<file path="src/rtl/acq_pkg.sv">
// rtl/acq_pkg.sv - shared types, sensor register map and config table for acq_sequencer
package acq_pkg;

  typedef enum logic [2:0] {
    S_IDLE     = 3'd0,
    S_CFG      = 3'd1,
    S_CFG_WAIT = 3'd2,
    S_ARM      = 3'd3,
    S_RD       = 3'd4,
    S_RD_WAIT  = 3'd5,
    S_DONE     = 3'd6,
    S_ERR      = 3'd7
  } state_t;

  localparam logic [1:0] ERR_NONE    = 2'd0;
  localparam logic [1:0] ERR_RETRY   = 2'd1;
  localparam logic [1:0] ERR_TIMEOUT = 2'd2;

  localparam logic [7:0] REG_INT_EN    = 8'h02;
  localparam logic [7:0] REG_FIFO_DATA = 8'h07;
  localparam logic [7:0] REG_FIFO_CFG  = 8'h08;
  localparam logic [7:0] REG_MODE_CFG  = 8'h09;
  localparam logic [7:0] REG_SPO2_CFG  = 8'h0A;

  typedef struct packed {
    logic [7:0] addr;
    logic [7:0] data;
  } cfg_entry_t;

  // Interrupt enable goes last so the sensor only raises INT once fully configured.
  function automatic cfg_entry_t cfg_entry(input logic [1:0] idx);
    cfg_entry_t e;
    case (idx)
      2'd0:    e = '{addr: REG_FIFO_CFG, data: 8'h10};
      2'd1:    e = '{addr: REG_MODE_CFG, data: 8'h03};
      2'd2:    e = '{addr: REG_SPO2_CFG, data: 8'h27};
      default: e = '{addr: REG_INT_EN,   data: 8'h40};
    endcase
    return e;
  endfunction

endpackage

</file>
<file path="src/rtl/acq_int_sync.sv">
// rtl/acq_int_sync.sv - two-flop synchroniser for the active-low sensor interrupt
module acq_int_sync (
  input  logic clk,
  input  logic reset,
  input  logic interupt,
  output logic int_n_sync
);

  logic meta;

  always_ff @(posedge clk) begin
    if (reset) begin
      meta       <= 1'b1;
      int_n_sync <= 1'b1;
    end else begin
      meta       <= interupt;
      int_n_sync <= meta;
    end
  end

endmodule

</file>
<file path="src/rtl/acq_sequencer.sv">
// rtl/acq_sequencer.sv - acquisition run sequencer: sensor config writes, then FIFO burst reads per interrupt
module acq_sequencer
  import acq_pkg::*;
#(
  parameter int TARGET_SAMPLES = 3750,
  parameter int BURST_LEN      = 32,
  parameter int NUM_CFG        = 4,
  parameter int MAX_RETRY      = 3,
  parameter int INT_TIMEOUT    = 5_000_000
) (
  input  logic        clk,
  input  logic        reset,
  input  logic        start,
  input  logic        abort,
  input  logic        interupt,
  output logic        cmd_valid,
  input  logic        cmd_ready,
  output logic        cmd_rw,
  output logic [7:0]  cmd_reg,
  output logic [7:0]  cmd_wdata,
  output logic [5:0]  cmd_len,
  input  logic        cmd_done,
  input  logic        cmd_err,
  input  logic [5:0]  rsp_samples,
  output logic        busy,
  output logic        done,
  output logic        error,
  output logic [1:0]  err_code,
  output logic [12:0] sample_count,
  output logic [2:0]  state_dbg
);

  localparam int TW = $clog2(INT_TIMEOUT + 1);
  localparam int RW = $clog2(MAX_RETRY + 1);
  localparam logic [12:0] TGT = 13'(TARGET_SAMPLES);

  state_t        state, state_n;
  logic [1:0]    cfg_idx;
  logic [RW-1:0] retry;
  logic [TW-1:0] tmo_cnt;
  logic          abort_pend;
  logic          int_n_sync;

  logic          fire, start_run, abort_any, done_ok, retry_max, last_cfg;
  logic [12:0]   remaining;
  logic [5:0]    rd_len, acc;
  cfg_entry_t    entry;

  acq_int_sync u_int_sync (
    .clk        (clk),
    .reset      (reset),
    .interupt   (interupt),
    .int_n_sync (int_n_sync)
  );

  assign entry     = cfg_entry(cfg_idx);
  assign remaining = TGT - sample_count;
  assign rd_len    = (remaining > 13'(BURST_LEN)) ? 6'(BURST_LEN) : remaining[5:0];
  assign acc       = (rsp_samples < rd_len) ? rsp_samples : rd_len;
  assign fire      = cmd_valid && cmd_ready;
  assign start_run = (state == S_IDLE || state == S_DONE || state == S_ERR) && start && !abort;
  assign abort_any = abort || abort_pend;
  assign done_ok   = cmd_done && !cmd_err;
  assign retry_max = (retry == RW'(MAX_RETRY));
  assign last_cfg  = (cfg_idx == 2'(NUM_CFG - 1));

  assign busy      = !(state == S_IDLE || state == S_DONE || state == S_ERR);
  assign done      = (state == S_DONE);
  assign error     = (state == S_ERR);
  assign state_dbg = state;

  always_comb begin
    state_n   = state;
    cmd_valid = 1'b0;
    cmd_rw    = 1'b0;
    cmd_reg   = 8'h00;
    cmd_wdata = 8'h00;
    cmd_len   = 6'd0;
    case (state)
      S_IDLE, S_DONE, S_ERR: if (start_run) state_n = S_CFG;
      S_CFG: begin
        cmd_valid = 1'b1;
        cmd_reg   = entry.addr;
        cmd_wdata = entry.data;
        // A handshake in the abort cycle still owes the master a completion.
        if (cmd_ready)  state_n = S_CFG_WAIT;
        else if (abort) state_n = S_IDLE;
      end
      S_CFG_WAIT: begin
        if (cmd_err)       state_n = abort_any ? S_IDLE : (retry_max ? S_ERR : S_CFG);
        else if (cmd_done) state_n = abort_any ? S_IDLE : (last_cfg ? S_ARM : S_CFG);
      end
      S_ARM: begin
        if (abort)                              state_n = S_IDLE;
        else if (!int_n_sync)                   state_n = S_RD;
        else if (tmo_cnt == TW'(INT_TIMEOUT-1)) state_n = S_ERR;
      end
      S_RD: begin
        cmd_valid = 1'b1;
        cmd_rw    = 1'b1;
        cmd_reg   = REG_FIFO_DATA;
        cmd_len   = rd_len;
        if (cmd_ready)  state_n = S_RD_WAIT;
        else if (abort) state_n = S_IDLE;
      end
      S_RD_WAIT: begin
        if (cmd_err)       state_n = abort_any ? S_IDLE : (retry_max ? S_ERR : S_RD);
        else if (cmd_done) state_n = abort_any ? S_IDLE :
                                     ((sample_count + 13'(acc) == TGT) ? S_DONE : S_ARM);
      end
      default: state_n = S_IDLE;
    endcase
  end

  always_ff @(posedge clk) begin
    if (reset) begin
      state        <= S_IDLE;
      cfg_idx      <= 2'd0;
      retry        <= '0;
      tmo_cnt      <= '0;
      abort_pend   <= 1'b0;
      sample_count <= 13'd0;
      err_code     <= ERR_NONE;
    end else begin
      state      <= state_n;
      tmo_cnt    <= (state == S_ARM && state_n == S_ARM) ? tmo_cnt + 1'b1 : '0;
      abort_pend <= (state_n == S_CFG_WAIT || state_n == S_RD_WAIT) && abort_any;
      if (start_run) begin
        cfg_idx      <= 2'd0;
        retry        <= '0;
        sample_count <= 13'd0;
        err_code     <= ERR_NONE;
      end else if (state == S_CFG_WAIT || state == S_RD_WAIT) begin
        if (cmd_err) begin
          if (!retry_max) retry <= retry + 1'b1;
        end else if (cmd_done) begin
          retry <= '0;
          if (state == S_CFG_WAIT) cfg_idx <= cfg_idx + 1'b1;
          else                     sample_count <= sample_count + 13'(acc);
        end
      end
      if (state_n == S_ERR && state != S_ERR)
        err_code <= (state == S_ARM) ? ERR_TIMEOUT : ERR_RETRY;
    end
  end

endmodule

</file>
<file path="config.mk">
export PLATFORM = ihp-sg13g2
export DESIGN_NAME = acq_sequencer
export DESIGN_NICKNAME = d
export VERILOG_FILES = /design/src/rtl/acq_pkg.sv /design/src/rtl/acq_int_sync.sv /design/src/rtl/acq_sequencer.sv
export SDC_FILE = /design/constraint.sdc
export NUM_CORES = 1
export LEC_CHECK = 0
export BUFFER_PORTS_ARGS = -buffer_cell sg13g2_buf_4
export CAP_MARGIN = 10
export CORE_MARGIN = 20
export CORE_UTILIZATION = 60
export CTS_BUF_LIST = sg13g2_buf_2
export CTS_CLUSTER_SIZE = 4
export DETAILED_ROUTE_END_ITERATION = 10
export PLACE_DENSITY = 0.84
export SYNTH_ARGS = -nofsm -noshare
export SYNTH_HDL_FRONTEND = slang
export SYNTH_SLANG_ARGS = --single-unit
</file>
<file path="constraint.sdc">
create_clock -name clk -period 3.5 [get_ports clk]
set_input_delay 0.7 -clock clk [delete_from_list [all_inputs] [get_ports clk]]
set_output_delay 0.7 -clock clk [all_outputs]
set_load 0.01 [all_outputs]
</file>
Yosys cells after proc, flatten, opt, wreduce, memory -nomap -nowiden --
Cells that the tools add are included.
Word-level totals: output and inout bits 45, register bits 48, input bits 14, logic and storage cells 95
Operators by class: eq/ne operators 19, muxes and demuxes 34, $lt $le $gt $ge 2, add/sub/neg operators 5, reductions and logical operators 23, bitwise operators 3
Operators by type and width (number):
- two-way mux 3 bit | 16
- case mux 12 bit (3 select lines) | 1
- adder 23 x 1 -> 23 bit, second input constant | 1
- == test 23 bit, second input constant | 1
- == test 3 bit, second input constant | 6
- two-way mux 2 bit | 9
- two-way mux 6 bit | 3
- case mux 3 bit (6 select lines) | 1
- case mux 8 bit (2 select lines) | 1
- adder 13 x 6 -> 13 bit | 1
- == test 13 x 12 -> 1 bit, second input constant | 1
- greater-than comparator 13 x 6 -> 1 bit, second input constant | 1
- subtractor 12 x 13 -> 13 bit, first input constant | 1
- == test 3 x 2 -> 1 bit, second input constant | 4
- two-way mux 8 bit | 1
- AND reduction 4 bit | 2
- == test 2 bit, second input constant | 3
- less-than comparator 6 bit | 1
- OR reduction 2 bit | 3
- logical AND 1 bit | 5
- logical OR 1 bit | 5
- adder 2 x 1 -> 2 bit, second input constant | 2
- nonzero test 2 bit | 2
- == test 3 x 1 -> 1 bit, second input constant | 1
- other kinds (10) | 14

Longest topological paths before layout --
Gate-level depths: netlist of the first run.
word-level depth 16, depth in mapped cells 16, gate-level depth less buffers 10

Cells and area by module --
A second synthesis of the first run with hierarchy kept.
Second synthesis, totals: cells, all modules 462, area, all modules 6424.6 um^2
Modules (own cells, without submodules):
- acq_sequencer | instances 1, area an instance 6301.2 um^2, cells an instance 457, sequential area each 2253.5 um^2
- acq_int_sync | instances 1, area an instance 123.4 um^2, cells an instance 5, sequential area each 98.0 um^2

Worst setup path before layout of the first run --
OpenSTA, ideal clock, no wires.
path kind input to register, start point input port rsp_samples[3], end point register sample_count[8], path buffers 3, arrival 2.066 ns, slack 1.316 ns, required time 3.382 ns, stages on the path 13, setup time 0.118 ns, cell sequence inv_1 a221oi_1 or3_1 a21o_1 a21o_1 buf_8 a221oi_1 or3_1 buf_4 a21o_1 buf_4 a21oi_2 mux2_1
On the way: cells in the longest elaborated chain, start to end 3
RTL lines:
- from (decl) | line acq_sequencer.sv:24 | input logic [5:0] rsp_samples,
- less-than comparator 6 bit | line acq_sequencer.sv:59 | assign acc = (rsp_samples < rd_len) ? rsp_samples : rd_len;
- two-way mux 6 bit (*) | line acq_sequencer.sv:59
- adder 13 x 6 -> 13 bit (*) | line acq_sequencer.sv:139 | else sample_count <= sample_count + 13'(acc);
- to (signal assigned) | line acq_sequencer.sv:139
- to (decl) | line acq_sequencer.sv:29 | output logic [12:0] sample_count,
Every way passes the cells marked *; elsewhere a longest branch is shown, timed or not. A chain may end at the register's enable or synchronous reset.

Final worst setup path of the first run --
start point register sample_count[0], end point output port cmd_len[3]
On the way: cells in the longest elaborated chain, start to end 4
RTL lines:
- subtractor 12 x 13 -> 13 bit (*) | line acq_sequencer.sv:57 | assign remaining = TGT - sample_count;
- greater-than comparator 13 x 6 -> 1 bit | line acq_sequencer.sv:58 | assign rd_len = (remaining > 13'(BURST_LEN)) ? 6'(BURST_LEN) : remaining[5:0];
- two-way mux 6 bit (*) | line acq_sequencer.sv:58
- two-way mux 6 bit (*) | line acq_sequencer.sv:79 | case (state)
- to (decl) | line acq_sequencer.sv:21 | output logic [5:0] cmd_len,
Marked as above.

==> flow_summary.yaml, run 1 <==
worst_setup_path:
  worstSetupStartpointType: "flip-flop"
  worstSetupStartpoint: "sample_count[0]"
  r2r-end: "sample_count[11]"
  worstPathArrival_ps: 2130
  crit_path_end_kind: "output port"
  cp_max_fo: 8
  crit_type: "reg2out"
  worstPathRequired_ps: 2800
  r2r_cells: 11
  path_cells: "buf_1, and3_1, or3_1, nand3_1, a221oi_1, nand2_1, nor2_1, buf_4"
  critPathSlowestCell: "a221oi_1"
  r2r_start: "sample_count[0]"
  reg2reg_setup_slack_ps: 920
  critPathMaxStageDelay_ps: 490
place:
  dpl.hpwl_um: 9909
  port_buffers: 52
  gp_congestion: 0.5495
  pre_cts_slack_ps: 899.2
clock_network:
  clk_latency_ps: 260
  cts_max_level: 3
  cts_hold_buf: 0
  cts_setup_buffers: 0
  cts_buffer_depth: 2
  cts_buffers: 9
  clkTransAtPathRegs_ps: 80
  root_buffer: "buf_2"
  cts_tree: "built"
  cts_sinks: 48
  ctsResizeCount: 0
drt:
  route.metal4.wl_um: 605
  drtIter0Drc: 211
  post-route-drc-count: 0
  avgRoutedWirePerCell_um: 21.56
  ant_nets: 0
  wl_metal3_um: 5191
  metal2_length_um: 6332
  via_per_inst: 5.835
  vias: 3285
  wl_um: 12140
  detail_route.first_pass.iterations: 4
min_path:
  hold_class: "reg2reg"
  min_path_cells: 1
  min_from: "u_int_sync.meta"
  whs_endpoint: "u_int_sync.int_n_sync"
synth:
  yosysWarnings: 1
  synthFlopType: "dfrbpq_1"
  yosys.area.top_type: "dfrbpq_1"
  syn_area_um2: 6537
  yosysSeqAreaShare_pct: 35.97
  ys_seq_elements: 48
  ys_types: 36
  syn_inst: 473
  synthTopCellsByCount: "65 x nor2_1, 48 x dfrbpq_1, 41 x nand2_1, 29 x a21oi_1, 27 x o21ai_1"
  synth_area_leaders: "dfrbpq_1 36%, nor2_1 7.2%, xnor2_1 4.7%"
  yosysMostFrequentCell: "nor2_1"
  syn_avg_cell_area_um2: 13.82
  synth_top_cell_area_share_pct: 35.97
sta:
  relSlewSlack_pct: 77.94
  setup_viol: 0
  period_needed_ps: 2828
  tightestPinTransition_ps: 553.2
  fanout_violations: 0
  max_freq_mhz: 353.6
  finalWorstSetupSlack_ps: 671.7
  post-route-period-util_pct: 80.81
  rsz0062_at_grt: "false"
  skew_ps: 15.29
  fin_tns_setup_ps: 0
  slew_violations: 0
  final_hold_viol_count: 0
finish:
  drive_above_1_share_pct: 13.14
  antenna_cells: 0
  layout.nets: 579
  areaGrowthSynthToFinish_pct: 13.60
floorplan:
  ioPinCount: 59
  fp.dieW_um: 144.4
  start_util_pct: 63.86
  placeableCoreArea_um2: 10240
  rows: 26
  die_area_um2: 20850
  dieHeight_um: 144.4
  taps: 0
global_routing:
  grt_pass1_wl_um: 20010
  grt_usage_pct: 8.072
  grt_pass1_vias: 3296
  grt-ovfl-total: 0
  grt_antenna_before_repair: 0
  grt_max_degree: 9
power:
  power.density_nw_per_um2: 129.5
  p_leak_nw: 207.8
  ir_worst_vdd_mv: 1.709
run_status:
  status: "complete, no violations"
job:
  max_cap_violations: 0
## routing by layer
metal / share of wire [%] / GRT usage (%)
Metal4: 5.0 / 0.1096
Metal2: 52 / 21.35
Metal5: 0.058 / 0
Metal3: 43 / 12.00
## kinds of logic after synthesis
kind of cell / Yosys count / share of synthesized area (%)
AOI/OAI and AO/OA: 91 / 14.82
xor gates and xnor gates: 32 / 7.105
buffers and inverters: 70 / 9.492
DFF: 48 / 35.97
muxes: 9 / 2.803
other: 2 / 0.2220
and+or+nand+nor: 221 / 29.59
## how the worst max path moves through the flow
stage	endpoint	slack, ps	depth (start not counted)
5_1_grt	cmd_len[3]	380	8
3_5_place_dp	tmo_cnt[2]	900	14
4_1_cts	cmd_len[3]	660	8
3_3_place_gp	cmd_len[4]	960	8
6_report	cmd_len[3]	670	8
2_1_floorplan	sample_count[8]	1320	13
## cells in the final DEF (no fill, tap or decap), types with 13 or more instances in the layout
master	instances
tiehi	48
nand2_1	41
nor2_1	65
nor3_1	13
xnor2_1	21
buf_4	52
nand3_1	16
o21ai_1	27
and2_1	16
buf_1	22
nand2b_1	13
dfrbpq_1	48
inv_1	25
a21oi_1	29
## power by group
| part | switching [mW] | internal, mW |
|---|---|---|
| combinational | 0.0375 | 0.0234 |
| sequential | 0.00142 | 0.734 |
| clock | 0.114 | 0.0511 |
## registers in the layout (all words and copies together), names as in the netlist
signal	cells
retry	2
u_int_sync.meta	1
abort_pend	1
cfg_idx	2
state_dbg	3
sample_count	13
err_code	2
u_int_sync.int_n_sync	1
tmo_cnt	23
## per-stage QoR
stage               total power [mW]  area (um2)  utilization (%)  cells  hold slack, ps
floorplan                     0.7905        6915                -    525           266.5
global placement              0.8085        7345            71.75    554           269.0
detailed placement            0.8100        7345            71.75    554           272.5
CTS                           0.9663        7426            72.55    563           298.8
global route                  0.9897        7426            72.55    563           299.1
finish                        0.9617        7426            72.55    563           301.8
## cell type report
class,count,area [um2]
tie cells,54,391.9
inverters,25,136.1
repair buffers,74,914.5
clock buffers,9,81.65
multi-input cells,353,3551
fillers,517,2811
flip-flops and latches,48,2351
## worst max-delay path, delay by kind of cell, from the launching register on
kind	cells	cell delay (ps)
buf+inv	2	270
simple gates	5	910
compound gates	1	490
flops	1	210
No activity file was read; power rests on OpenSTA's default activity.
==> run 2, diff against run 1 <==
Settings changed: ABC_AREA set to 1, CORE_UTILIZATION 60 to 58, PLACE_DENSITY 0.84 to 0.83.
Clock period 3.5 ns to 2.7 ns, I/O delays scaled along.
==> flow_summary.yaml, run 2 <==
run_status:
  status: "finished, violations left"
  violations: "setup timing"
synth:
  syn_area_um2: 5567
  yosys.area.top_type: "dfrbpq_1"
  synthTopCellsByCount: "67 x nor2_1, 61 x nand2_1, 59 x inv_1, 48 x dfrbpq_1, 38 x nor3_1"
  ys_types: 31
  syn_inst: 438
  yosysMostFrequentCell: "nor2_1"
  yosysWarnings: 1
  synth_compound_area_share_pct: 9.158
  synth_comb_area_leader: "simple AND/OR/NAND/NOR gates"
  yosys.area_share.xor_xnor_pct: 1.825
  muxShareOfSynthArea_pct: 0
  syn_avg_cell_area_um2: 12.71
  synthSimpleGateAreaFrac_pct: 38.36
  synth_area_leaders: "dfrbpq_1 42%, nor2_1 8.7%, nand2_1 8.0%"
  synthFlopType: "dfrbpq_1"
  synth_top_cell_area_share_pct: 42.24
  yosysSeqAreaShare_pct: 42.24
  ys_seq_elements: 48
floorplan:
  rows: 25
  taps: 0
  ioPinCount: 59
  die_area_um2: 19030
  fp.dieW_um: 138.0
  placeableCoreArea_um2: 9208
  dieHeight_um: 138.0
  start_util_pct: 60.45
global_routing:
  grt_pass1_wl_um: 17810
  grt_pass1_vias: 2977
  grt_max_degree: 9
  grt-ovfl-total: 0
  grt_usage_pct: 8.057
  grt_antenna_before_repair: 0
sta:
  fanout_violations: 0
  rsz0062_at_grt: "true"
  slew_violations: 0
  post-route-period-util_pct: 102.7
  period_needed_ps: 2772
  tightestPinTransition_ps: 331.7
  finalWorstSetupSlack_ps: -72.05
  setup_viol: 8
  final_hold_viol_count: 0
  skew_ps: 9.029
  relSlewSlack_pct: 86.77
  max_freq_mhz: 360.7
place:
  placed_area_um2: 6692
  port_buffers: 52
  place_inst: 543
  dpl.hpwl_um: 9004
  gp_congestion: 0.5718
worst_setup_path:
  worstSetupStartpointType: "flip-flop"
  reg2reg_setup_slack_ps: -70
  worstPathArrival_ps: 2900
  crit_family: "simple AND/OR/NAND/NOR gates"
  worstPathRequired_ps: 2830
  r2r-end: "sample_count[10]"
  r2r_start: "sample_count[2]"
  critPathSlowestCell: "dfrbpq_1"
  r2r_cells: 27
  worstSetupStartpoint: "sample_count[2]"
  path_buf_inv: 2
  crit_path_end_kind: "flip-flop"
  crit_type: "reg2reg"
  cp_max_fo: 7
  critPathMaxStageDelay_ps: 200
  path_common_cell: "nand2_2"
  cp.depth: 27
  cp-endpoint: "sample_count[10]"
clock_network:
  cts_buffer_depth: 2
  cts_sinks: 48
  clkTransAtPathRegs_ps: 80
  cts_max_level: 3
  cts_tree: "built"
  root_buffer: "buf_2"
  cts_buffers: 9
  clk_latency_ps: 260
job:
  max_cap_violations: 0
drt:
  ant_nets: 0
  post-route-drc-count: 0
  avgRoutedWirePerCell_um: 20.37
  drtIter0Drc: 261
  via_per_inst: 5.681
  detail_route.first_pass.iterations: 4
  vias: 3363
  wl_um: 12060
finish:
  layout.nets: 608
  antenna_cells: 0
  largest_register_ffs: 23
  final_area_um2: 7205
  areaGrowthSynthToFinish_pct: 29.43
  layout_common_cells: "61 x nor2_1, 57 x inv_1, 55 x nand2_1"
  layout_commonest_cell: "nor2_1"
  regMostFlops: "tmo_cnt"
  fillers: 423
  final_cell_count_no_fill: 592
  drive_above_1_share_pct: 19.26
min_path:
  hold_class: "reg2reg"
power:
  power.density_nw_per_um2: 172.1
  ir_worst_vdd_mv: 2.680
  p_leak_nw: 164.5
run 2: layout make-up:
cell class / count / area, um2 / area share [%]
Tie cell: 54 / 391.9 / 5.439
Inverter: 60 / 335.7 / 4.659
Timing Repair Buffer: 108 / 1183 / 16.42
Sequential cell: 48 / 2355 / 32.69
Multi-Input combinational cell: 313 / 2858 / 39.66
Clock buffer: 9 / 81.65 / 1.133
run 2: cell families after synthesis:
logic type	Yosys count
compound gates	55
xor+xnor	7
buf+inv	75
flops	48
other cells	2
simple gates	251
run 2: layer usage:
metal   global-route usage, %  vias to the layer above  part of all wire (%)  routed length, um
Metal5                      0                        -                  0.15                 18
Metal1                      -                     1702                     -                  -
Metal2                  21.70                     1495                    52               6254
Metal4                0.07324                        2                   7.6                911
Metal3                  11.72                      164                    40               4873
run 2: worst min-delay path by stage:
stage / start / end / slack [ps] / depth (start not counted)
global placement: tmo_cnt[0] / tmo_cnt[0] / 260 / 1
CTS: tmo_cnt[0] / tmo_cnt[0] / 280 / 1
floorplan: tmo_cnt[0] / tmo_cnt[0] / 250 / 1
detailed placement: tmo_cnt[0] / tmo_cnt[0] / 260 / 1
global route: u_int_sync.meta / u_int_sync.int_n_sync / 300 / 1
finish: u_int_sync.meta / u_int_sync.int_n_sync / 270 / 1
run 2: what timing repair did:
item                       in CTS  in global routing
cloned                          0                  0
pin swaps                       5                 21
setup endpoints to repair      24                 33
hold buffers                    0                  0
setup buffers                   8                 36
gates resized for setup         2                 31
run 2: through the flow:
step	total power [mW]	worst slack [ps]	hold WS, ps	TNS, ps	utilization [%]
after floorplan	1.015	174.1	245.6	0	-
after global placement	1.040	32.75	256.4	0	72.67
after detailed placement	1.041	-128.2	259.9	-994.6	72.67
after CTS	1.242	19.62	281.5	0	74.23
after global routing	1.275	-286.2	296.2	-4929	78.25
final	1.240	-72.05	272.8	-325.4	78.25
run 2: power by group:
group / total [mW] / internal [mW] / switching (mW)
Clock: 0.211 / 0.0662 / 0.145
Combinational: 0.0744 / 0.0287 / 0.0456
Sequential: 0.954 / 0.952 / 0.00192
Total: 1.24 / 1.05 / 0.193
